===== src/rtl/spi_slave_pkg.sv =====
// Shared types and constants for the SPI mode-0 slave.
package spi_slave_pkg;

  // Transfer state, tracked on the synchronized chip select.
  typedef enum logic [1:0] {
    ST_WAIT,   // after reset: ignore the bus until CS_N is seen high
    ST_IDLE,   // deselected, armed for the next CS_N falling edge
    ST_ACTIVE  // selected, bits are being exchanged
  } spi_state_e;

  // Bit positions of the serial inputs in the synchronizer bundle.
  localparam int unsigned SYNC_W    = 3;
  localparam int unsigned SYNC_SCLK = 2;
  localparam int unsigned SYNC_CS_N = 1;
  localparam int unsigned SYNC_MOSI = 0;

endpackage


===== src/rtl/spi_slave_sync_2ff.sv =====
// Two-flop synchronizer bundle for asynchronous single-bit inputs.
module sync_2ff #(
  parameter int unsigned WIDTH = 1
) (
  input  logic             clk_i,
  input  logic             rst_i,
  input  logic [WIDTH-1:0] d_i,
  output logic [WIDTH-1:0] q_o
);

  logic [WIDTH-1:0] meta_q;
  logic [WIDTH-1:0] sync_q;

  // Two-stage capture into the CLK domain.
  always_ff @(posedge clk_i) begin
    if (rst_i) begin
      meta_q <= '0;
      sync_q <= '0;
    end else begin
      meta_q <= d_i;
      sync_q <= meta_q;
    end
  end

  assign q_o = sync_q;

endmodule


===== src/rtl/spi_slave.sv =====
// SPI mode-0 slave: oversamples SCLK/CS_N/MOSI in the CLK domain,
// receives MSB-first words on DOUT and transmits DIN on MISO.
module spi_slave #(
  parameter int unsigned WORD_WIDTH = 64
) (
  input  logic                  CLK,
  input  logic                  RST,
  input  logic                  SCLK,
  input  logic                  CS_N,
  input  logic                  MOSI,
  output logic                  MISO,
  input  logic [WORD_WIDTH-1:0] DIN,
  input  logic                  DIN_VLD,
  output logic                  DIN_RDY,
  output logic [WORD_WIDTH-1:0] DOUT,
  output logic                  DOUT_VLD
);

  import spi_slave_pkg::*;

  localparam int unsigned CNT_W = (WORD_WIDTH > 1) ? $clog2(WORD_WIDTH) : 1;
  localparam logic [CNT_W-1:0] LAST_BIT = CNT_W'(WORD_WIDTH - 1);

  logic [SYNC_W-1:0]     sync_s;
  logic                  sclk_s, cs_n_s, mosi_s;
  logic                  sclk_rise, sclk_fall, load;

  spi_state_e            state_q, state_d;
  logic                  sclk_prev_q;
  logic [CNT_W-1:0]      cnt_q, cnt_d;
  logic [WORD_WIDTH-1:0] rx_q, rx_d;
  logic [WORD_WIDTH-1:0] tx_q, tx_d;
  logic                  loaded_q, loaded_d;
  logic [WORD_WIDTH-1:0] dout_q, dout_d;
  logic                  vld_q, vld_d;

  sync_2ff #(.WIDTH(SYNC_W)) u_sync (
    .clk_i (CLK),
    .rst_i (RST),
    .d_i   ({SCLK, CS_N, MOSI}),
    .q_o   (sync_s)
  );

  assign sclk_s    = sync_s[SYNC_SCLK];
  assign cs_n_s    = sync_s[SYNC_CS_N];
  assign mosi_s    = sync_s[SYNC_MOSI];
  assign sclk_rise = sclk_s & ~sclk_prev_q;
  assign sclk_fall = ~sclk_s & sclk_prev_q;

  assign DIN_RDY  = ~RST & ~loaded_q & (cnt_q == '0);
  assign load     = DIN_VLD & DIN_RDY;
  assign MISO     = (state_q == ST_ACTIVE) & tx_q[WORD_WIDTH-1];
  assign DOUT     = dout_q;
  assign DOUT_VLD = vld_q;

  // State, shift registers and output registers.
  always_ff @(posedge CLK) begin
    if (RST) begin
      state_q     <= ST_WAIT;
      sclk_prev_q <= 1'b0;
      cnt_q       <= '0;
      rx_q        <= '0;
      tx_q        <= '0;
      loaded_q    <= 1'b0;
      dout_q      <= '0;
      vld_q       <= 1'b0;
    end else begin
      state_q     <= state_d;
      sclk_prev_q <= sclk_s;
      cnt_q       <= cnt_d;
      rx_q        <= rx_d;
      tx_q        <= tx_d;
      loaded_q    <= loaded_d;
      dout_q      <= dout_d;
      vld_q       <= vld_d;
    end
  end

  // Next-state: word framing, RX/TX shifting and TX load.
  always_comb begin
    state_d  = state_q;
    cnt_d    = cnt_q;
    rx_d     = rx_q;
    tx_d     = tx_q;
    loaded_d = loaded_q;
    dout_d   = dout_q;
    vld_d    = 1'b0;

    unique case (state_q)
      ST_WAIT: begin
        cnt_d = '0;
        rx_d  = '0;
        if (cs_n_s) state_d = ST_IDLE;
      end
      ST_IDLE: begin
        cnt_d = '0;
        rx_d  = '0;
        if (!cs_n_s) state_d = ST_ACTIVE;
      end
      ST_ACTIVE: begin
        if (cs_n_s) begin
          // Deselect discards any partial word and the pending TX data.
          state_d = ST_IDLE;
          cnt_d   = '0;
          rx_d    = '0;
          tx_d    = '0;
        end else if (sclk_rise) begin
          rx_d = {rx_q[WORD_WIDTH-2:0], mosi_s};
          if (cnt_q == '0) loaded_d = 1'b0;
          if (cnt_q == LAST_BIT) begin
            cnt_d  = '0;
            dout_d = {rx_q[WORD_WIDTH-2:0], mosi_s};
            vld_d  = 1'b1;
            tx_d   = '0;
          end else begin
            cnt_d = cnt_q + CNT_W'(1);
          end
        end else if (sclk_fall && (cnt_q != '0)) begin
          // cnt_q == 0 here means the falling edge after the last bit.
          tx_d = {tx_q[WORD_WIDTH-2:0], 1'b0};
        end
      end
      default: state_d = ST_WAIT;
    endcase

    // A load overrides the word-end / deselect clear in the same cycle.
    if (load) begin
      tx_d     = DIN;
      loaded_d = 1'b1;
    end
  end

endmodule


===== config.mk =====
export PLATFORM = asap7
export DESIGN_NAME = spi_slave
export DESIGN_NICKNAME = d
export VERILOG_FILES = /design/src/rtl/spi_slave_pkg.sv /design/src/rtl/spi_slave_sync_2ff.sv /design/src/rtl/spi_slave.sv
export SDC_FILE = /design/constraint.sdc
export NUM_CORES = 1
export LEC_CHECK = 0
export ABC_AREA = 1
export BUFFER_PORTS_ARGS = -buffer_cell BUFx2_ASAP7_75t_R
export CORE_MARGIN = 0.5
export CORE_UTILIZATION = 40
export CORNER = TC
export CTS_CLUSTER_SIZE = 30
export DETAILED_ROUTE_END_ITERATION = 10
export SYNTH_ARGS = -nofsm -noshare
export SYNTH_HDL_FRONTEND = slang
export SYNTH_SLANG_ARGS = --single-unit

===== constraint.sdc =====
# times in ps, capacitances in fF
create_clock -name CLK -period 425 [get_ports CLK]
set_clock_uncertainty 10 [all_clocks]
set_input_delay 21.25 -clock CLK [delete_from_list [all_inputs] [get_ports CLK]]
set_output_delay 21.25 -clock CLK [all_outputs]
set_load 0.5 [all_outputs]

Word-level counts from Yosys, hierarchy flattened:

Cells that the tools add are included.

* register bits after elaboration: 208
* bits of input ports: 70
* output and inout bits: 67
* logic and storage cells: 71

* $add $sub $neg: 1
* equality and inequality tests: 8
* multiplexer cells: 22
* bitwise logic cells: 13
* reduce and logical (&&, ||, !) cells: 17

Operator list (count)
* 64-bit two-way mux: 6
* 63-bit two-way mux: 2
* 63-bit case mux with 2 select lines: 1
* 6-bit two-way mux: 3
* 6-bit case mux with 2 select lines: 1
* 4-bit AND reduction: 2
* 2-bit nonzero test: 4
* 1-bit NOT: 7
* 6-bit by 1-bit adder with 6-bit output (second input constant): 1
* 1-bit AND: 6
* 6-bit == test (second input constant): 1
* 6-bit zero test: 1
* 1-bit two-way mux: 6
* 6-bit nonzero test: 1
* 2-bit two-way mux: 2
* 2-bit inequality test (second input constant): 2
* 4-bit by 1-bit inequality test with 1-bit output (second input constant): 1
* 2-bit case mux with 2 select lines: 1
* 2-bit AND reduction: 2
* 4-bit nonzero test: 1
* 2-bit OR reduction: 2
* 4-bit OR reduction: 1
* 3-bit by 2-bit inequality test with 1-bit output (second input constant): 1
* 3-bit AND reduction: 1
* other kinds (5): 5

Depth between registers and ports, before layout:

Gate-level depths: netlist of the first run.

* depth after elaboration: 8
* gate-level depth with buffers: 10
* gate-level depth less buffers: 8

By module:

From an unflattened synthesis of the first run, not the netlist that was laid out.

* cell total of the unflattened synthesis: 1283
* area total of the unflattened synthesis: 166.168 µm²

By module, submodules not included
* spi_slave: instances 1, cells each 1264, area an instance 163.019 µm², sequential area each 58.903 µm²
* sync_2ff: instances 1, cells each 19, area an instance 3.149 µm², sequential area each 1.750 µm²

Least setup slack after synthesis of the first run:

OpenSTA, ideal clock, no wires.

* path kind: register to register
* from: register cnt_q[4]
* to: register tx_q[52]
* library setup time: 20.1 ps
* arrival time: 256.4 ps
* data required time: 394.9 ps
* setup slack: 138.5 ps
* cell stages (with the launch flop): 10
* path buffers: 2
* period minus slack after synthesis: 286.5 ps
* cells stage by stage: DFFHQNx1 > NAND2x2 > NOR3x1 > NAND3x1 > OAI21x1 > BUFx6f > INVx6 > BUFx6f > NOR2x2 > NOR2x2

* longest elaborated chain between the ends: 5
* elaborated cells on any way between the ends: 11
* classes of those cells: eq/ne: 2; mux: 1; bitwise: 2; reduce/logical: 6

RTL lines
* start: declaration: RTL line spi_slave.sv:30 `logic [CNT_W-1:0] cnt_q, cnt_d;`
* start signal: assignment: RTL line spi_slave.sv:70 `cnt_q <= cnt_d;`
* 6-bit zero test: RTL line spi_slave.sv:50 `assign DIN_RDY = ~RST & ~loaded_q & (cnt_q == '0);`
* 1-bit AND: RTL line spi_slave.sv:50
* 1-bit AND: RTL line spi_slave.sv:51 `assign load = DIN_VLD & DIN_RDY;`
* 4-bit by 1-bit inequality test with 1-bit output (no source line), or another cell as far along
* 3-bit AND reduction (no source line)
* end signal: assignment: RTL line spi_slave.sv:72 `tx_q <= tx_d;`
* end: declaration: RTL line spi_slave.sv:32 `logic [WORD_WIDTH-1:0] tx_q, tx_d;`

Parallel ways exist; a longest one is shown, timed or not.
A chain may end at the register's enable or synchronous reset.

Final worst setup path of the first run:

* from: register cnt_q[4]
* to: output port DIN_RDY

* longest elaborated chain between the ends: 2

RTL lines
* 6-bit zero test: RTL line spi_slave.sv:50
* 1-bit AND: RTL line spi_slave.sv:50
* end: declaration: RTL line spi_slave.sv:14 `output logic DIN_RDY,`

Every way passes these cells.

==> results.json, run 1 <==
{
  "status": "finished, final reports clean",
  "area_growth_pct": 22.5,
  "drv_slew": 0,
  "synth_nets": 1414,
  "min-delay-path-class": "in -> reg",
  "cp_slowest_cell": "DFFHQNx1",
  "syn_area_sq_um": 159,
  "place_inst": 1546,
  "drc": 0,
  "dpl.hpwl_mm": 1.67,
  "cts_tree": "done",
  "cts_buffer_depth": 3,
  "drt_first_pass_iters": 3,
  "insertion_delay_ps": 101,
  "cp.arrival_ps": 362,
  "power.density_mw_per_mm2": 7020,
  "fp.dieH_um": 20.9,
  "core-area_sq_um": 392,
  "grt_max_degree": 92,
  "min_period_ps": 393,
  "hold_viol_final": 0,
  "dr.first_iter.drc_count": 178,
  "synth-seq-cells": 208,
  "gr-total-overflow": 0,
  "pwr-share-clk_pct": 36.7,
  "synthArstFlopShare_pct": 0,
  "cts_made_buffers": 27,
  "fmax_mhz": 2540,
  "switching_share_pct": 26.6,
  "gp_congestion": 0.520,
  "vias": 11453,
  "fillers": 2139,
  "path_cells": "NAND2x2, NOR2x1, NAND3x1, BUFx3, INVx1, BUFx2",
  "ys.flop_type": "DFFHQNx1",
  "cts-root-buf": "BUFx4",
  "cp-start-kind": "flop",
  "cpPeakStageDelay_ps": 73,
  "combPwrFrac_pct": 17.7,
  "drt-total-wl_mm": 3.01,
  "die_width_um": 20.9,
  "worstSetupPathType": "reg -> out",
  "setup_tns_ps": 0,
  "htree_num_levels": 1,
  "stdcell_count": 1881,
  "yosysMostFrequentCell": "INVx1",
  "die_area_sq_um": 437,
  "ys_types": 28,
  "cts-resized-gates": 0,
  "cap_violations": 0,
  "grtUsageTotal_pct": 8.44,
  "cts_sinks": 208,
  "wl_per_cell_um": 1.60,
  "clkTransAtPathRegs_ps": 15,
  "ys_seq_area_share_pct": 38.2,
  "cts_setup_buffers": 0,
  "peakVddDrop_v": 0.00215,
  "initial_core_util_pct": 40.5,
  "period_share_pct": 92.5,
  "synth_common_cells": "274 x INVx1, 208 x DFFHQNx1, 194 x OAI21x1",
  "worst_pin_slew_ps": 212,
  "cp_max_fo": 35,
  "ant_nets": 0,
  "end_kind": "output port",
  "fp-row-count": 73,
  "port_buffers": 136,
  "grt_pass1_wl_mm": 5.04,
  "final_nets": 1785,
  "finalSetupViolCount": 0,
  "grt_pass1_vias": 11339,
  "boundaryPins": 137,
  "p_int_mw": 1.00,
  "yosysWarnings": 1,
  "slew_headroom_pct": 33.8,
  "yosysTopAreaCellShare_pct": 38.2,
  "synth_largest_area_cell": "DFFHQNx1",
  "rsz0062_at_grt": "no",
  "synthTopCellsByArea": "DFFHQNx1 38%, OAI21x1 14%, NOR2x1 10%",
  "syn_avg_cell_area_sq_um": 0.118,
  "required_ps": 394,
  "pwr-share-seq_pct": 45.6,
  "switching_power_mw": 0.363,
  "p_leak_nw": 185,
  "routed_via_density": 6.09,
  "synth_cells": 1344,
  "antenna_cells": 0,
  "drive_gt1_share_pct": 33.9
}
## final timing paths
| path | start | to | slack, ps | depth (start not counted) |
|---|---|---|---|---|
| max | cnt_q[4] | DIN_RDY | 32 | 6 |
| min | DIN[0] | tx_q[0] | 7 | 7 |
| max reg2reg | cnt_q[4] | tx_q[54] | 61 | 8 |
| min reg2reg | u_sync.meta_q[1] | u_sync.q_o[1] | 37 | 1 |
## registers in the layout, indices dropped and copies added, names as in the netlist
name,flops
loaded_q,1
DOUT_VLD,1
rx_q,63
u_sync.q_o,3
cnt_q,6
DOUT,64
state_q,2
tx_q,64
u_sync.meta_q,3
sclk_prev_q,1
## critical path: cells and delay by family, from the launching register on
kind / cells / cell delay (ps)
flops: 1 / 73
buf+inv: 3 / 114
simple gates: 3 / 68
## power groups by stage
stage | sequential, mW | combinational (mW) | clock (mW)
3_5_place_dp | 0.641 | 0.188 | 0
4_1_cts | 0.623 | 0.241 | 0.510
2_1_floorplan | 0.640 | 0.172 | 0
5_1_grt | 0.623 | 0.254 | 0.529
3_3_place_gp | 0.641 | 0.188 | 0
6_report | 0.623 | 0.241 | 0.501
## layout by cell type, fill, tap and decap left out, drive strengths merged
cell	instances
BUF	487
INV	277
DFFHQN	208
NOR2	206
OAI21	194
NAND2	78
AOI21	70
AND3	68
OA21	66
AO21	66
AND2	7
NAND3	4
NOR3	1
OA211	1
AND4	1
OR4	1
## what timing repair did
action                                  4_1_cts  5_1_grt
hold buffers                                286        0
hold endpoints to repair                    114        0
endpoints found under the setup margin        0        0
## area by class of cell
| class | instances | area [sq um] | area share (%) |
|---|---|---|---|
| clock buffers | 48 | 6.71 | 3.45 |
| clock inverters | 1 | 0.117 | 0.0600 |
| inverters | 276 | 12.2 | 6.30 |
| multi-input cells | 763 | 77.2 | 39.7 |
| flip-flops and latches | 208 | 60.7 | 31.2 |
| well taps | 146 | 4.26 | 2.19 |
| repair buffers | 439 | 33.1 | 17.1 |
## kinds of logic after synthesis
kind of cell,share of synthesized area [%]
buf+inv,13.1
simple gates,21.3
compound gates,27.4
flops,38.2
## routing by layer
| layer | vias up | global-route usage (%) | wire, um |
|---|---|---|---|
| M4 | 109 | 1.46 | 167 |
| M1 | 4894 | - | - |
| M3 | 384 | 17.8 | 1470 |
| M2 | 6066 | 19.9 | 1280 |
| M7 | - | 0 | 0 |
| M6 | 0 | 0 | 0 |
| M5 | 0 | 1.71 | 94 |
## through the flow
| stage | hold slack (ps) | util (%) | area, sq um | total power, mW | worst slack (ps) |
|---|---|---|---|---|---|
| floorplan | 18.3 | - | 159 | 0.812 | 139 |
| global placement | 36.2 | 42.5 | 167 | 0.829 | 89.3 |
| detailed placement | 35.7 | 42.5 | 167 | 0.829 | 83.0 |
| CTS | 1.12 | 49.6 | 194 | 1.37 | 26.0 |
| global route | 2.97 | 49.6 | 194 | 1.41 | 12.6 |
| finish | 6.56 | 49.6 | 194 | 1.36 | 31.7 |
Note: power is estimated with default switching activity, not from simulation.
==> run 2, diff against run 1 <==
--- a/config.mk
+++ b/config.mk
@@ -12,6 +12,7 @@
 export CORNER = TC
 export CTS_CLUSTER_SIZE = 30
 export DETAILED_ROUTE_END_ITERATION = 10
+export RECOVER_POWER = 50
 export SYNTH_ARGS = -nofsm -noshare
 export SYNTH_HDL_FRONTEND = slang
 export SYNTH_SLANG_ARGS = --single-unit
==> results.json, run 2 (synthesized netlist as in run 1, its figures left out) <==
{
  "dpl.hpwl_mm": 1.67,
  "cts_made_buffers": 27,
  "area_growth_pct": 22.2,
  "core-area_sq_um": 392,
  "cts_setup_buffers": 0,
  "end_kind": "output port",
  "routed_via_density": 6.07,
  "cp.arrival_ps": 362,
  "worstSetupPathType": "reg -> out",
  "cts_sinks": 208,
  "min-delay-path-class": "in -> reg",
  "cts-root-buf": "BUFx4",
  "min_period_ps": 393,
  "place_inst": 1546,
  "cp-start-kind": "flop",
  "drc": 0,
  "cts_tree": "done",
  "fillers": 2143,
  "cap_violations": 1,
  "die_width_um": 20.9,
  "insertion_delay_ps": 101,
  "drive_gt1_share_pct": 33.8,
  "ant_nets": 0,
  "final_nets": 1785,
  "gr-total-overflow": 0,
  "failed_checks": "max-capacitance violations, max-slew violations",
  "hold_viol_final": 0,
  "cts_hold_buf": 286,
  "die_area_sq_um": 437,
  "drt_first_pass_iters": 4,
  "required_ps": 394,
  "setup_tns_ps": 0,
  "p_leak_nw": 184,
  "grt_pass1_vias": 11339,
  "initial_core_util_pct": 40.5,
  "boundaryPins": 137,
  "grt_pass1_wl_mm": 5.04,
  "grtUsageTotal_pct": 8.44,
  "rsz0062_at_grt": "no",
  "grt_max_degree": 92,
  "multi_input_area_sq_um": 77.2,
  "antenna_cells": 0,
  "peakVddDrop_v": 0.00216,
  "worst_pin_slew_ps": 492,
  "fp-row-count": 73,
  "cts_buffer_depth": 3,
  "cp_slowest_cell": "DFFHQNx1",
  "wl_per_cell_um": 1.60,
  "finalSetupViolCount": 0,
  "status": "finished with violations",
  "fp.dieH_um": 20.9,
  "gp_congestion": 0.520,
  "slew_headroom_pct": -53.9,
  "fmax_mhz": 2540,
  "dr.first_iter.drc_count": 194,
  "cts-resized-gates": 0,
  "power.density_mw_per_mm2": 7060,
  "clkTransAtPathRegs_ps": 15,
  "htree_num_levels": 1,
  "final_util_pct": 49.5,
  "final_common_cell": "BUFx2",
  "stdcell_count": 1881,
  "path_cells": "NAND2x2, NOR2x1, NAND3x1, BUFx3, INVx1, BUFx2",
  "drt-total-wl_mm": 3.01,
  "port_buffers": 136,
  "period_share_pct": 92.5,
  "vias": 11424,
  "regArea_sq_um": 60.7,
  "final_cell_mix": "437 x BUFx2, 274 x INVx1, 208 x DFFHQNx1",
  "drv_slew": 163,
  "cpPeakStageDelay_ps": 73,
  "cp_max_fo": 35
}
run 2: worst paths after layout:
check                                 startpoint       endpoint  slack, ps  cells after the start
worst max-delay path                    cnt_q[4]        DIN_RDY         32                      6
worst min-delay path                      DIN[0]        tx_q[0]          6                      7
worst max register to register     u_sync.q_o[1]       rx_q[14]         38                      6
worst min register to register  u_sync.meta_q[1]  u_sync.q_o[1]         37                      1
run 2: per-layer routing:
| metal | up-vias | track usage [%] | wire length (um) |
|---|---|---|---|
| M1 | 4894 | - | - |
| M6 | 0 | 0 | 0 |
| M2 | 6043 | 19.9 | 1270 |
| M3 | 378 | 17.8 | 1480 |
| M5 | 0 | 1.71 | 94 |
| M7 | - | 0 | 0 |
| M4 | 109 | 1.46 | 164 |
run 2: worst max-delay path: cells and delay by family, from the launching register on:
kind | cells | cell delay, ps
buf+inv | 3 | 114
simple gates | 3 | 68
flops | 1 | 73
run 2: final cells by class:
| type | count | share of cell area, % |
|---|---|---|
| multi-input cells | 763 | 39.8 |
| flip-flops and latches | 208 | 31.3 |
| repair buffers | 439 | 16.9 |
| inverters | 276 | 6.28 |
| clock buffers | 48 | 3.46 |
| well taps | 146 | 2.20 |
| clock inverters | 1 | 0.0602 |
run 2: where the power goes:
| group | internal (mW) | leakage [nW] | total [mW] | switching, mW |
|---|---|---|---|---|
| clock network | 0.287 | 8.80 | 0.502 | 0.215 |
| registers | 0.610 | 45.9 | 0.623 | 0.0133 |
| logic | 0.108 | 129 | 0.244 | 0.135 |
run 2: per-stage QoR:
stage          setup WS (ps)  power (mW)  hold slack [ps]  area (sq um)
6_report                32.0        1.37             6.34           194
3_5_place_dp            83.0       0.829             35.7           167
4_1_cts                 26.0        1.37             1.12           194
3_3_place_gp            89.3       0.829             36.2           167
5_1_grt                 12.6        1.41             2.97           194
2_1_floorplan            139       0.812             18.3           159
